## src/rtl/regfile_write_arbiter.sv

```systemverilog
`default_nettype none
// ============================================================================
//  Module      : regfile_write_arbiter
//  Description : Shares the register-file write port between two writers
//                (A: core writeback, B: debug/loader) using round-robin
//                valid/ready arbitration, plus a clear sequencer that
//                zeroes registers 1..2**AW-1. All rf_* outputs are registered.
//  Revision    : 1.0 - initial release
// ============================================================================
module regfile_write_arbiter #(
  parameter int DW = 32,
  parameter int AW = 5
) (
  input  logic          clk,
  input  logic          rst,
  input  logic          a_valid,
  input  logic [AW-1:0] a_addr,
  input  logic [DW-1:0] a_data,
  output logic          a_ready,
  input  logic          b_valid,
  input  logic [AW-1:0] b_addr,
  input  logic [DW-1:0] b_data,
  output logic          b_ready,
  input  logic          clr_req,
  output logic          clr_busy,
  output logic          clr_done,
  output logic          rf_we,
  output logic [AW-1:0] rf_waddr,
  output logic [DW-1:0] rf_wdata
);

  localparam logic [0:0] c_IDLE  = 1'b0;
  localparam logic [0:0] c_CLEAR = 1'b1;

  // Counter value after the last address (2**AW-1) has been issued. The
  // extra MSB keeps this compare free of wrap-around.
  localparam logic [AW:0] c_CNT_END = {1'b1, {AW{1'b0}}};
  localparam logic [AW:0] c_CNT_TWO = (AW+1)'(2);

  logic [0:0]    r_state;
  logic [0:0]    w_next_state;
  logic          r_prio_b;   // 1: B wins the next tie, 0: A wins
  logic [AW:0]   r_cnt;      // next address to be issued during a clear
  logic          w_gnt_a;
  logic          w_gnt_b;
  logic          w_clr_start;
  logic          w_clr_last;

  logic          r_we;
  logic [AW-1:0] r_waddr;
  logic [DW-1:0] r_wdata;
  logic          r_busy;
  logic          r_done;

  assign w_clr_start = (r_state == c_IDLE) && clr_req;
  assign w_clr_last  = (r_state == c_CLEAR) && (r_cnt == c_CNT_END);

  // State register.
  always_ff @(posedge clk) begin
    if (rst) r_state <= c_IDLE;
    else     r_state <= w_next_state;
  end

  // Next-state: enter CLEAR on a sampled request, leave once every address is issued.
  always_comb begin
    w_next_state = r_state;
    case (r_state)
      c_IDLE:  if (clr_req)    w_next_state = c_CLEAR;
      c_CLEAR: if (w_clr_last) w_next_state = c_IDLE;
      default: w_next_state = c_IDLE;
    endcase
  end

  // Grant decode: a pending clear request takes the port ahead of both writers.
  always_comb begin
    w_gnt_a = 1'b0;
    w_gnt_b = 1'b0;
    if ((r_state == c_IDLE) && !clr_req) begin
      if (a_valid && b_valid) begin
        w_gnt_a = !r_prio_b;
        w_gnt_b = r_prio_b;
      end else begin
        w_gnt_a = a_valid;
        w_gnt_b = b_valid;
      end
    end
  end

  assign a_ready = w_gnt_a;
  assign b_ready = w_gnt_b;

  // Round-robin pointer: only moves when somebody is actually granted.
  always_ff @(posedge clk) begin
    if (rst)          r_prio_b <= 1'b0;
    else if (w_gnt_a) r_prio_b <= 1'b1;
    else if (w_gnt_b) r_prio_b <= 1'b0;
  end

  // Registered write port, clear counter and clear status flags.
  always_ff @(posedge clk) begin
    if (rst) begin
      r_we    <= 1'b0;
      r_waddr <= '0;
      r_wdata <= '0;
      r_busy  <= 1'b0;
      r_done  <= 1'b0;
      r_cnt   <= '0;
    end else begin
      r_we   <= 1'b0;
      r_done <= 1'b0;
      if (w_clr_start) begin
        // The first zero write (address 1) is issued on the entry edge so
        // address k appears k cycles after the request was sampled.
        r_we    <= 1'b1;
        r_waddr <= AW'(1);
        r_wdata <= '0;
        r_busy  <= 1'b1;
        r_cnt   <= c_CNT_TWO;
      end else if (w_clr_last) begin
        r_busy <= 1'b0;
        r_done <= 1'b1;
        r_cnt  <= '0;
      end else if (r_state == c_CLEAR) begin
        r_we    <= 1'b1;
        r_waddr <= r_cnt[AW-1:0];
        r_wdata <= '0;
        r_cnt   <= r_cnt + 1'b1;
      end else if (w_gnt_a) begin
        // Writes to register 0 are acknowledged but never committed.
        r_we    <= (a_addr != '0);
        r_waddr <= a_addr;
        r_wdata <= a_data;
      end else if (w_gnt_b) begin
        r_we    <= (b_addr != '0);
        r_waddr <= b_addr;
        r_wdata <= b_data;
      end
    end
  end

  assign rf_we    = r_we;
  assign rf_waddr = r_waddr;
  assign rf_wdata = r_wdata;
  assign clr_busy = r_busy;
  assign clr_done = r_done;

endmodule
`default_nettype wire

```

## config.mk

```make
export PLATFORM = ihp-sg13g2
export DESIGN_NAME = regfile_write_arbiter
export DESIGN_NICKNAME = d
export VERILOG_FILES = /design/src/rtl/regfile_write_arbiter.sv
export SDC_FILE = /design/constraint.sdc
export NUM_CORES = 1
export LEC_CHECK = 0
export BUFFER_PORTS_ARGS = -buffer_cell sg13g2_buf_2
export CORE_UTILIZATION = 46
export CTS_CLUSTER_DIAMETER = 200
export DETAILED_ROUTE_END_ITERATION = 16
export HOLD_SLACK_MARGIN = 0.1
export PLACE_DENSITY = 0.81
export SLEW_MARGIN = 20
export SYNTH_ARGS = -nofsm -noshare
export SYNTH_HDL_FRONTEND = slang
export SYNTH_SLANG_ARGS = --single-unit
```

## constraint.sdc

```tcl
create_clock -name clk -period 1.1 [get_ports clk]
set_input_delay 0.055 -clock clk [delete_from_list [all_inputs] [get_ports clk]]
set_output_delay 0.055 -clock clk [all_outputs]
set_load 0.05 [all_outputs]
```

==> results.sh, run 1 <==
export IMPL_status="finished with violations"
export IMPL_violations="negative setup slack"
export IMPL_drive_gt1_frac=0.310
export IMPL_syn2layout_area_growth_pct=54.0
export IMPL_gp_congestion=0.594
export IMPL_critPathLaunchType="register"
export IMPL_path_buf_inv=2
export IMPL_p_leak_nw=267
export IMPL_grt_first_pass_wirelength_um=22000
export IMPL_die_y_um=142
export IMPL_switching_share=0.224
export IMPL_path_cells="nor4_2 > and3_2 > buf_8 > buf_16 > a221oi_1 > a221oi_1"
export IMPL_core_um2=11300
export IMPL_place_area_um2=6920
export IMPL_core_rowCount=28
export IMPL_fillers=516
export IMPL_ys_seq_area_frac=0.443
export IMPL_yosysMostFrequentCell="a221oi_1"
export IMPL_drv_fanout=0
export IMPL_clock_skew_ps=7.34
export IMPL_final_cell_area_um2=8170
export IMPL_required_ps=1180
export IMPL_h_tree_depth=3
export IMPL_cp_max_fo=8
export IMPL_max_stage_delay_ps=210
export IMPL_synth_area_um2=5310
export IMPL_design_die_area_um2=20300
export IMPL_wl_metal2_um=7910
export IMPL_power_share_clock=0.165
export IMPL_cts_buffer_depth=2
export IMPL_die_x_um=142
export IMPL_overflow=0
export IMPL_synth_area_leaders="dfrbpq_1 (44%), a221oi_1 (19%), nor2b_1 (5.8%), nand2_1 (4.9%), inv_1 (3.9%)"
export IMPL_drt_iter0_drc=297
export IMPL_min_period_ps=1100
export IMPL_slew_headroom=0.926
export IMPL_p_total_mw=4.20
export IMPL_first_global_vias=3327
export IMPL_worstPathArrival_ps=1190
export IMPL_wl_metal4_um=631
export IMPL_ant_nets=0
export IMPL_fin_nets=664
export IMPL_fin_crit_sh=1.00
export IMPL_cp_end_kind="register"
export IMPL_p_comb_frac=0.234
export IMPL_via_per_inst=5.69
export IMPL_ys_ff_latch=48
export IMPL_intPower_mw=3.26
export IMPL_clockRootBuffer="buf_4"
export IMPL_io_buffers=120
export IMPL_crit_family="simple AND/OR/NAND/NOR gates"
export IMPL_cpMostUsedCell="a221oi_1"
export IMPL_antenna_found_initial=0
export IMPL_cap_violations=0
export IMPL_dr_pass1_iters=4
export IMPL_finalWorstSetupSlack_ps=-3.42
export IMPL_ys_types=32
export IMPL_final_seq_area_um2=2360
export IMPL_via_count=3320
export IMPL_seqPwrFrac=0.601
export IMPL_path_class="reg -> reg"
export IMPL_metal3WireLength_um=6000
export IMPL_tightest_slew_ps=186
export IMPL_start_util=0.468
export IMPL_n_tap_cell=0
export IMPL_wirelength_um=14500
export IMPL_finalSetupViolCount=1
export IMPL_yosys_area_top_type="dfrbpq_1"
export IMPL_wl_per_cell_um=24.9
export IMPL_ir_worst_vdd_uv=4600
export IMPL_p_sw_uw=943
export IMPL_clk_pin_slew_ps=50
export IMPL_grt_setup_unrepaired="yes"
export IMPL_hold_viol=0
export IMPL_cts_tree="built"
export IMPL_yosys_area_top_type_share=0.443
export IMPL_cpMaxStageDelayCell="and3_2"
export IMPL_io_pins=121
export IMPL_fmax_mhz=906
export IMPL_synth_commonest_cells="a221oi_1 (71), dfrbpq_1 (48), inv_1 (38)"
export IMPL_powerDensity_nw_per_um2=515
export IMPL_multi_input_area_um2=2290
export IMPL_numCtsBuffers=9
export IMPL_ys_warnings_count=1
export IMPL_clk_latency_ps=230
export IMPL_ys_flop_type="dfrbpq_1"
export IMPL_cts_sinks=48
export IMPL_drc=0
export IMPL_synthCells=329
export IMPL_grt_use_total=0.0971
export IMPL_dp_final_hpwl_um=11100
export IMPL_hp_class="in -> reg"
export IMPL_diodes=0
export IMPL_synthesis_area_per_instance_um2=16.1
export IMPL_final_max_slew_violation_count=0
export IMPL_grt_max_degree=9
==> worst min-delay path: stages <==
cell and delay, ps:
buf_2 60, a221oi_1 80, o21ai_1 90
==> cells in the final DEF, fill, tap and decap left out, drive strengths merged <==
cell,synthesis,final
tiehi,1,48
a221oi,71,71
nand3,4,4
and4,1,1
nor3,6,6
o21ai,8,8
and2,5,5
nand2,37,37
a21oi,5,5
or3,1,1
buf,32,201
or4,2,2
xnor2,2,2
nor2b,36,36
nor2,12,12
dlygate4sd3,0,38
nand2b,7,7
and3,1,1
or2,4,4
xor2,3,3
inv,39,39
nor4,4,4
dfrbpq,48,48
==> what timing repair did <==
item | 4_1_cts | 5_1_grt
pin swaps | 7 | 42
hold buffers | 38 | 0
setup buffers | 1 | 10
setup endpoints to repair | 29 | 38
gates resized for setup | 9 | 41
hold endpoints to repair | 38 | 0
==> worst paths after layout <==
| kind | from | end | slack [ps] | cells after the start |
|---|---|---|---|---|
| setup / recovery | r_cnt[1] | rf_wdata[22] | -3 | 6 |
| setup reg to reg | r_cnt[1] | rf_wdata[22] | -3 | 6 |
| hold reg to reg | rf_wdata[28] | rf_wdata[28] | 310 | 2 |
| hold / removal | a_addr[4] | rf_waddr[4] | 120 | 3 |
==> through the flow <==
stage / std cells / setup WS (ps) / setup TNS (ps) / util / hold slack, ps
final: 583 / -3.42 / -3.42 / 0.721 / 120
after global routing: 583 / -47.4 / -633 / 0.721 / 110
after CTS: 573 / -15.8 / -27.9 / 0.681 / 110
after detailed placement: 525 / -57.3 / -205 / 0.611 / 202
after global placement: 525 / 32.6 / 0 / 0.611 / 197
after floorplan: 376 / 66.8 / 0 / - / 164
==> logic make-up after synthesis <==
logic type	share of synthesized area
compound gates	0.218
xor+xnor	0.0137
buf+inv	0.125
flops	0.443
other cells	0.00137
simple gates	0.199
==> flip-flops by register name, summed over array words and instances (netlist names) <==
name      count
clr_done      1
r_state       1
rf_we         1
rf_waddr      5
clr_busy      1
r_cnt         6
r_prio_b      1
rf_wdata     32
==> power groups by stage <==
stage | Clock (mW) | Combinational, mW | Sequential [mW]
floorplan | 0 | 0.359 | 2.72
global placement | 0 | 0.790 | 2.55
detailed placement | 0 | 0.806 | 2.55
CTS | 0.709 | 0.898 | 2.52
global route | 0.775 | 1.05 | 2.53
finish | 0.695 | 0.984 | 2.53
==> metal layers <==
| layer | vias up | GRT usage | share of wire |
|---|---|---|---|
| Metal2 | 1496 | 0.265 | 0.54 |
| Metal3 | 139 | 0.137 | 0.41 |
| Metal4 | 0 | 0.00161 | 0.043 |
| Metal5 | - | 0 | 0 |
| Metal1 | 1685 | - | - |
==> final cells by class <==
cell class,count,area share
Tie cell,48,0.0426
Clock buffer,9,0.0160
Multi-Input combinational cell,209,0.280
Sequential cell,48,0.288
Timing Repair Buffer,230,0.345
Inverter,39,0.0282
No activity file was read; power rests on OpenSTA's default activity.
==> run 2: changes to the inputs <==
--- a/config.mk
+++ b/config.mk
@@ -7,6 +7,7 @@
 export LEC_CHECK = 0
 export BUFFER_PORTS_ARGS = -buffer_cell sg13g2_buf_2
 export CORE_UTILIZATION = 46
+export CTS_BUF_LIST = sg13g2_buf_8 sg13g2_buf_16
 export CTS_CLUSTER_DIAMETER = 200
 export DETAILED_ROUTE_END_ITERATION = 16
 export HOLD_SLACK_MARGIN = 0.1
==> results.sh, run 2 (synthesis results as in run 1) <==
export IMPL_dp_final_hpwl_um=11100
export IMPL_path_buf_inv=2
export IMPL_powerDensity_nw_per_um2=559
export IMPL_clock_skew_ps=4.87
export IMPL_drv_fanout=0
export IMPL_die_y_um=142
export IMPL_grt_use_total=0.0990
export IMPL_ant_nets=0
export IMPL_clk_latency_ps=180
export IMPL_overflow=0
export IMPL_fin_nets=661
export IMPL_crit_family="simple AND/OR/NAND/NOR gates"
export IMPL_start_util=0.468
export IMPL_drt_iter0_drc=352
export IMPL_cts_sinks=48
export IMPL_largest_reg_flops=32
export IMPL_finalSetupViolCount=0
export IMPL_grt_setup_unrepaired="yes"
export IMPL_cp_end_kind="register"
export IMPL_first_global_vias=3346
export IMPL_antenna_found_initial=0
export IMPL_fin_crit_sh=0.994
export IMPL_core_rowCount=28
export IMPL_worstPathArrival_ps=1130
export IMPL_drc=0
export IMPL_syn2layout_area_growth_pct=53.2
export IMPL_metal4_usage=0.00161
export IMPL_n_tap_cell=0
export IMPL_layout_common_cells="buf_2 (130), a221oi_1 (71), tiehi (48)"
export IMPL_fmax_mhz=915
export IMPL_hold_viol=0
export IMPL_fillers=526
export IMPL_p_leak_nw=269
export IMPL_grt_max_degree=9
export IMPL_design_die_area_um2=20300
export IMPL_tightest_slew_ps=188
export IMPL_via_per_inst=5.72
export IMPL_cts_buffer_depth=2
export IMPL_cp_max_fo=8
export IMPL_wl_per_cell_um=25.3
export IMPL_final_max_slew_violation_count=0
export IMPL_dp_cells=525
export IMPL_h_tree_depth=3
export IMPL_slew_headroom=0.925
export IMPL_drive_gt1_frac=0.312
export IMPL_wirelength_um=14700
export IMPL_busiest_layer="Metal2"
export IMPL_die_x_um=142
export IMPL_path_class="reg -> reg"
export IMPL_ir_worst_vdd_uv=5100
export IMPL_io_buffers=120
export IMPL_status="complete, no violations"
export IMPL_clockRootBuffer="buf_8"
export IMPL_cap_violations=0
export IMPL_diodes=0
export IMPL_grt_first_pass_wirelength_um=22300
export IMPL_via_count=3315
export IMPL_cpMaxStageDelayCell="and3_2"
export IMPL_path_cells="nor4_2 > and3_2 > or2_1 > buf_8 > buf_16 > a221oi_1"
export IMPL_required_ps=1130
export IMPL_grt_use_metal3=0.140
export IMPL_finalNonFillerCells=580
export IMPL_max_stage_delay_ps=210
export IMPL_core_um2=11300
export IMPL_critPathLaunchType="register"
export IMPL_numCtsBuffers=9
export IMPL_clk_pin_slew_ps=30
export IMPL_grtUsagemetal2=0.270
export IMPL_dr_pass1_iters=4
export IMPL_io_pins=121
export IMPL_hp_class="in -> reg"
export IMPL_cts_tree="built"
export IMPL_p_total_mw=4.55
export IMPL_min_period_ps=1090
export IMPL_gp_congestion=0.594
export IMPL_layout_commonest_cell="buf_2"
==> run 2: cell types whose count changed in the layout (fill, tap and decap cells not counted), sizes merged <==
| cell | change |
|---|---|
| buf | +1 |
| dlygate4sd3 | -4 |
==> run 2: layout make-up <==
type                       count  area (µm²)  area share
timing repair buffer         227        2700       0.332
sequential                    48        2360       0.290
inverter                      39         223      0.0275
clock buffer                   9         212      0.0261
tie                           48         348      0.0429
multi-input combinational    209        2290       0.281
==> run 2: what timing repair did <==
item | in CTS | in global routing
setup buffers | 1 | 11
resized for setup | 12 | 32
hold buffers | 34 | 0
endpoints found under the setup margin | 27 | 37
pin swaps | 8 | 33
endpoints found under the hold margin | 34 | 0
==> run 2: per-stage QoR <==
stage / instance area [µm²] / hold slack, ps / utilization / setup TNS (ps) / setup WS [ps]
after global routing: 8130 / 116 / 0.717 / -415 / -33.5
after global placement: 6920 / 197 / 0.611 / 0 / 32.6
final: 8130 / 117 / 0.717 / 0 / 6.51
after CTS: 7740 / 101 / 0.684 / 0 / 2.66
after detailed placement: 6920 / 202 / 0.611 / -205 / -57.3
after floorplan: 5650 / 164 / - / 0 / 66.8
==> run 2: final timing paths <==
path,startpoint,end,slack (ps),cells past startpoint
worst min-delay path,a_valid,r_prio_b,120,3
worst max register to register,r_cnt[1],rf_wdata[22],7,6
worst min register to register,rf_wdata[4],rf_wdata[4],300,2
worst max-delay path,r_cnt[1],rf_wdata[22],7,6
==> run 2: report_power, final <==
group / switching, mW / internal, mW
registers: 0.0359 / 2.50
clock network: 0.440 / 0.601
logic: 0.512 / 0.456
==> run 2: worst register-to-register path: cells and delay by family (launching register included) <==
family          cells  stage delay, ps
buf+inv             2             190
simple gates        3             500
flops               1             190
compound gates      1              70
==> run 2: routing by layer <==
metal   up-vias  wire, µm  part of all wire
Metal1     1685         -                 -
Metal2     1511      7960              0.54
Metal3      115      6000              0.41
Metal4        4       661             0.045
Metal5        -        45            0.0031
==> run 3: changes to the inputs <==
--- a/config.mk
+++ b/config.mk
@@ -11,7 +11,8 @@
 export CTS_CLUSTER_DIAMETER = 200
 export DETAILED_ROUTE_END_ITERATION = 16
 export HOLD_SLACK_MARGIN = 0.1
-export PLACE_DENSITY = 0.81
+export MAX_ROUTING_LAYER = Metal4
+export PLACE_DENSITY = 0.89
 export SLEW_MARGIN = 20
 export SYNTH_ARGS = -nofsm -noshare
 export SYNTH_HDL_FRONTEND = slang
==> results.sh, run 3 (synthesis results as in run 1) <==
export IMPL_status="finished with violations"
export IMPL_violations="negative setup slack"
export IMPL_cts_sinks=48
export IMPL_core_rowCount=28
export IMPL_wl_metal4_um=1420
export IMPL_largest_reg_flops=32
export IMPL_cp_end_kind="register"
export IMPL_cts_buffer_depth=2
export IMPL_fmax_mhz=822
export IMPL_cts_tree="built"
export IMPL_dp_cells=525
export IMPL_grt_setup_unrepaired="yes"
export IMPL_powerDensity_nw_per_um2=560
export IMPL_dp_final_hpwl_um=11400
export IMPL_tightest_slew_ps=191
export IMPL_drv_fanout=0
export IMPL_grt_use_total=0.143
export IMPL_finalWorstSetupSlack_ps=-117
export IMPL_crit_path_start="r_cnt[4]"
export IMPL_final_seq_area_um2=2360
export IMPL_clock_skew_ps=1.86
export IMPL_worstPathArrival_ps=1250
export IMPL_multi_input_area_um2=2290
export IMPL_r2r_end="rf_wdata[29]"
export IMPL_antenna_found_initial=0
export IMPL_design_die_area_um2=20300
export IMPL_finalSetupViolCount=33
export IMPL_fin_crit_sh=1.11
export IMPL_critPathLaunchType="register"
export IMPL_metal3WireLength_um=6450
export IMPL_fillers=457
export IMPL_syn2layout_area_growth_pct=53.9
export IMPL_crit_family="simple AND/OR/NAND/NOR gates"
export IMPL_final_max_slew_violation_count=0
export IMPL_hp_class="in -> reg"
export IMPL_min_period_ps=1220
export IMPL_reg2reg_depth=6
export IMPL_place_area_um2=7000
export IMPL_via_per_inst=6.13
export IMPL_cap_violations=0
export IMPL_start_util=0.468
export IMPL_first_global_vias=3450
export IMPL_ant_nets=0
export IMPL_path_class="reg -> reg"
export IMPL_path_depth=6
export IMPL_wirelength_um=16500
export IMPL_ir_worst_vdd_uv=6140
export IMPL_rrSetupSlack_ps=-120
export IMPL_diodes=0
export IMPL_wl_metal2_um=8620
export IMPL_clk_latency_ps=180
export IMPL_path_cells="nor4_2 > and3_2 > or2_1 > buf_8 > buf_16 > a221oi_1"
export IMPL_r2r_start="r_cnt[4]"
export IMPL_drt_iter0_drc=389
export IMPL_slew_headroom=0.924
export IMPL_final_cell_area_um2=8160
export IMPL_cp_max_fo=8
export IMPL_finalNonFillerCells=580
export IMPL_hold_viol=0
export IMPL_gp_congestion=0.694
export IMPL_grt_first_pass_wirelength_um=23100
export IMPL_clockRootBuffer="buf_8"
export IMPL_cpMaxStageDelayCell="and3_2"
export IMPL_via_count=3555
export IMPL_path_buf_inv=2
export IMPL_p_leak_nw=282
export IMPL_drive_gt1_frac=0.316
export IMPL_drc=0
export IMPL_overflow=0
export IMPL_max_stage_delay_ps=250
export IMPL_required_ps=1140
export IMPL_clk_pin_slew_ps=30
export IMPL_wl_per_cell_um=28.4
export IMPL_io_buffers=120
export IMPL_die_y_um=142
export IMPL_die_x_um=142
export IMPL_dr_pass1_iters=4
export IMPL_core_um2=11300
export IMPL_layout_common_cells="buf_2 (129), a221oi_1 (71), tiehi (48)"
export IMPL_numCtsBuffers=9
export IMPL_crit_end="rf_wdata[29]"
export IMPL_io_pins=121
export IMPL_layout_commonest_cell="buf_2"
export IMPL_n_tap_cell=0
export IMPL_h_tree_depth=3
export IMPL_fin_nets=661
export IMPL_grt_max_degree=9
-- run 3: changes by cell type in the layout (fill, tap and decap cells not counted) --
cell	delta
nand2b_2	+1
inv_4	-1
or2_1	+1
dfrbpq_2	+1
nand2b_1	-1
buf_1	-2
buf_8	+2
dfrbpq_1	-1
buf_4	+1
inv_1	+1
or2_2	-1
buf_2	-1
-- run 3: through the flow --
stage / hold slack, ps / power (mW) / TNS, ps / utilization / setup WS [ps]
floorplan: 164 / 3.07 / 0 / - / 66.8
detailed placement: 212 / 3.38 / -504 / 0.618 / -58.2
finish: 116 / 4.57 / -2630 / 0.721 / -117
CTS: 104 / 4.48 / -44.4 / 0.691 / -10.3
global placement: 207 / 3.35 / 0 / 0.618 / 41.2
global route: 125 / 4.71 / -3860 / 0.721 / -149
-- run 3: timing repair --
item                                    4_1_cts  5_1_grt
pin swaps                                     6       36
cloned                                        0        0
endpoints found under the hold margin        34        0
hold buffers                                 34        0
endpoints found under the setup margin       29       42
setup buffers                                 3       11
gates resized for setup                      10       32
-- run 3: layer usage --
metal	up-vias	track usage	share of wire
Metal1	1680	-	-
Metal2	1668	0.273	0.52
Metal3	207	0.142	0.39
Metal4	0	0.0136	0.086
Metal5	-	-	0
-- run 3: worst reg2reg max path: stages, from the launching register on --
cell and delay (ps):
dfrbpq_2 190, nor4_2 190, and3_2 250, or2_1 160, buf_8 130, buf_16 80, a221oi_1 90
-- run 3: area by class of cell --
class	instances	share of cell area
multi-input combinational	209	0.280
timing repair buffer	227	0.336
tie	48	0.0427
sequential	48	0.289
inverter	39	0.0267
clock buffer	9	0.0260
-- run 3: worst min path at each step --
stage | start | endpoint | slack (ps) | depth (start not counted)
finish | a_valid | r_prio_b | 120 | 3
global route | a_valid | r_prio_b | 120 | 3
floorplan | a_addr[1] | rf_waddr[1] | 160 | 2
global placement | rst | clr_busy | 210 | 2
detailed placement | rst | clr_busy | 210 | 2
CTS | a_valid | r_prio_b | 100 | 3
-- run 3: power by group --
group / switching [mW] / internal [mW]
Combinational: 0.540 / 0.456
Clock: 0.433 / 0.601
Sequential: 0.0399 / 2.50
Total: 1.01 / 3.56
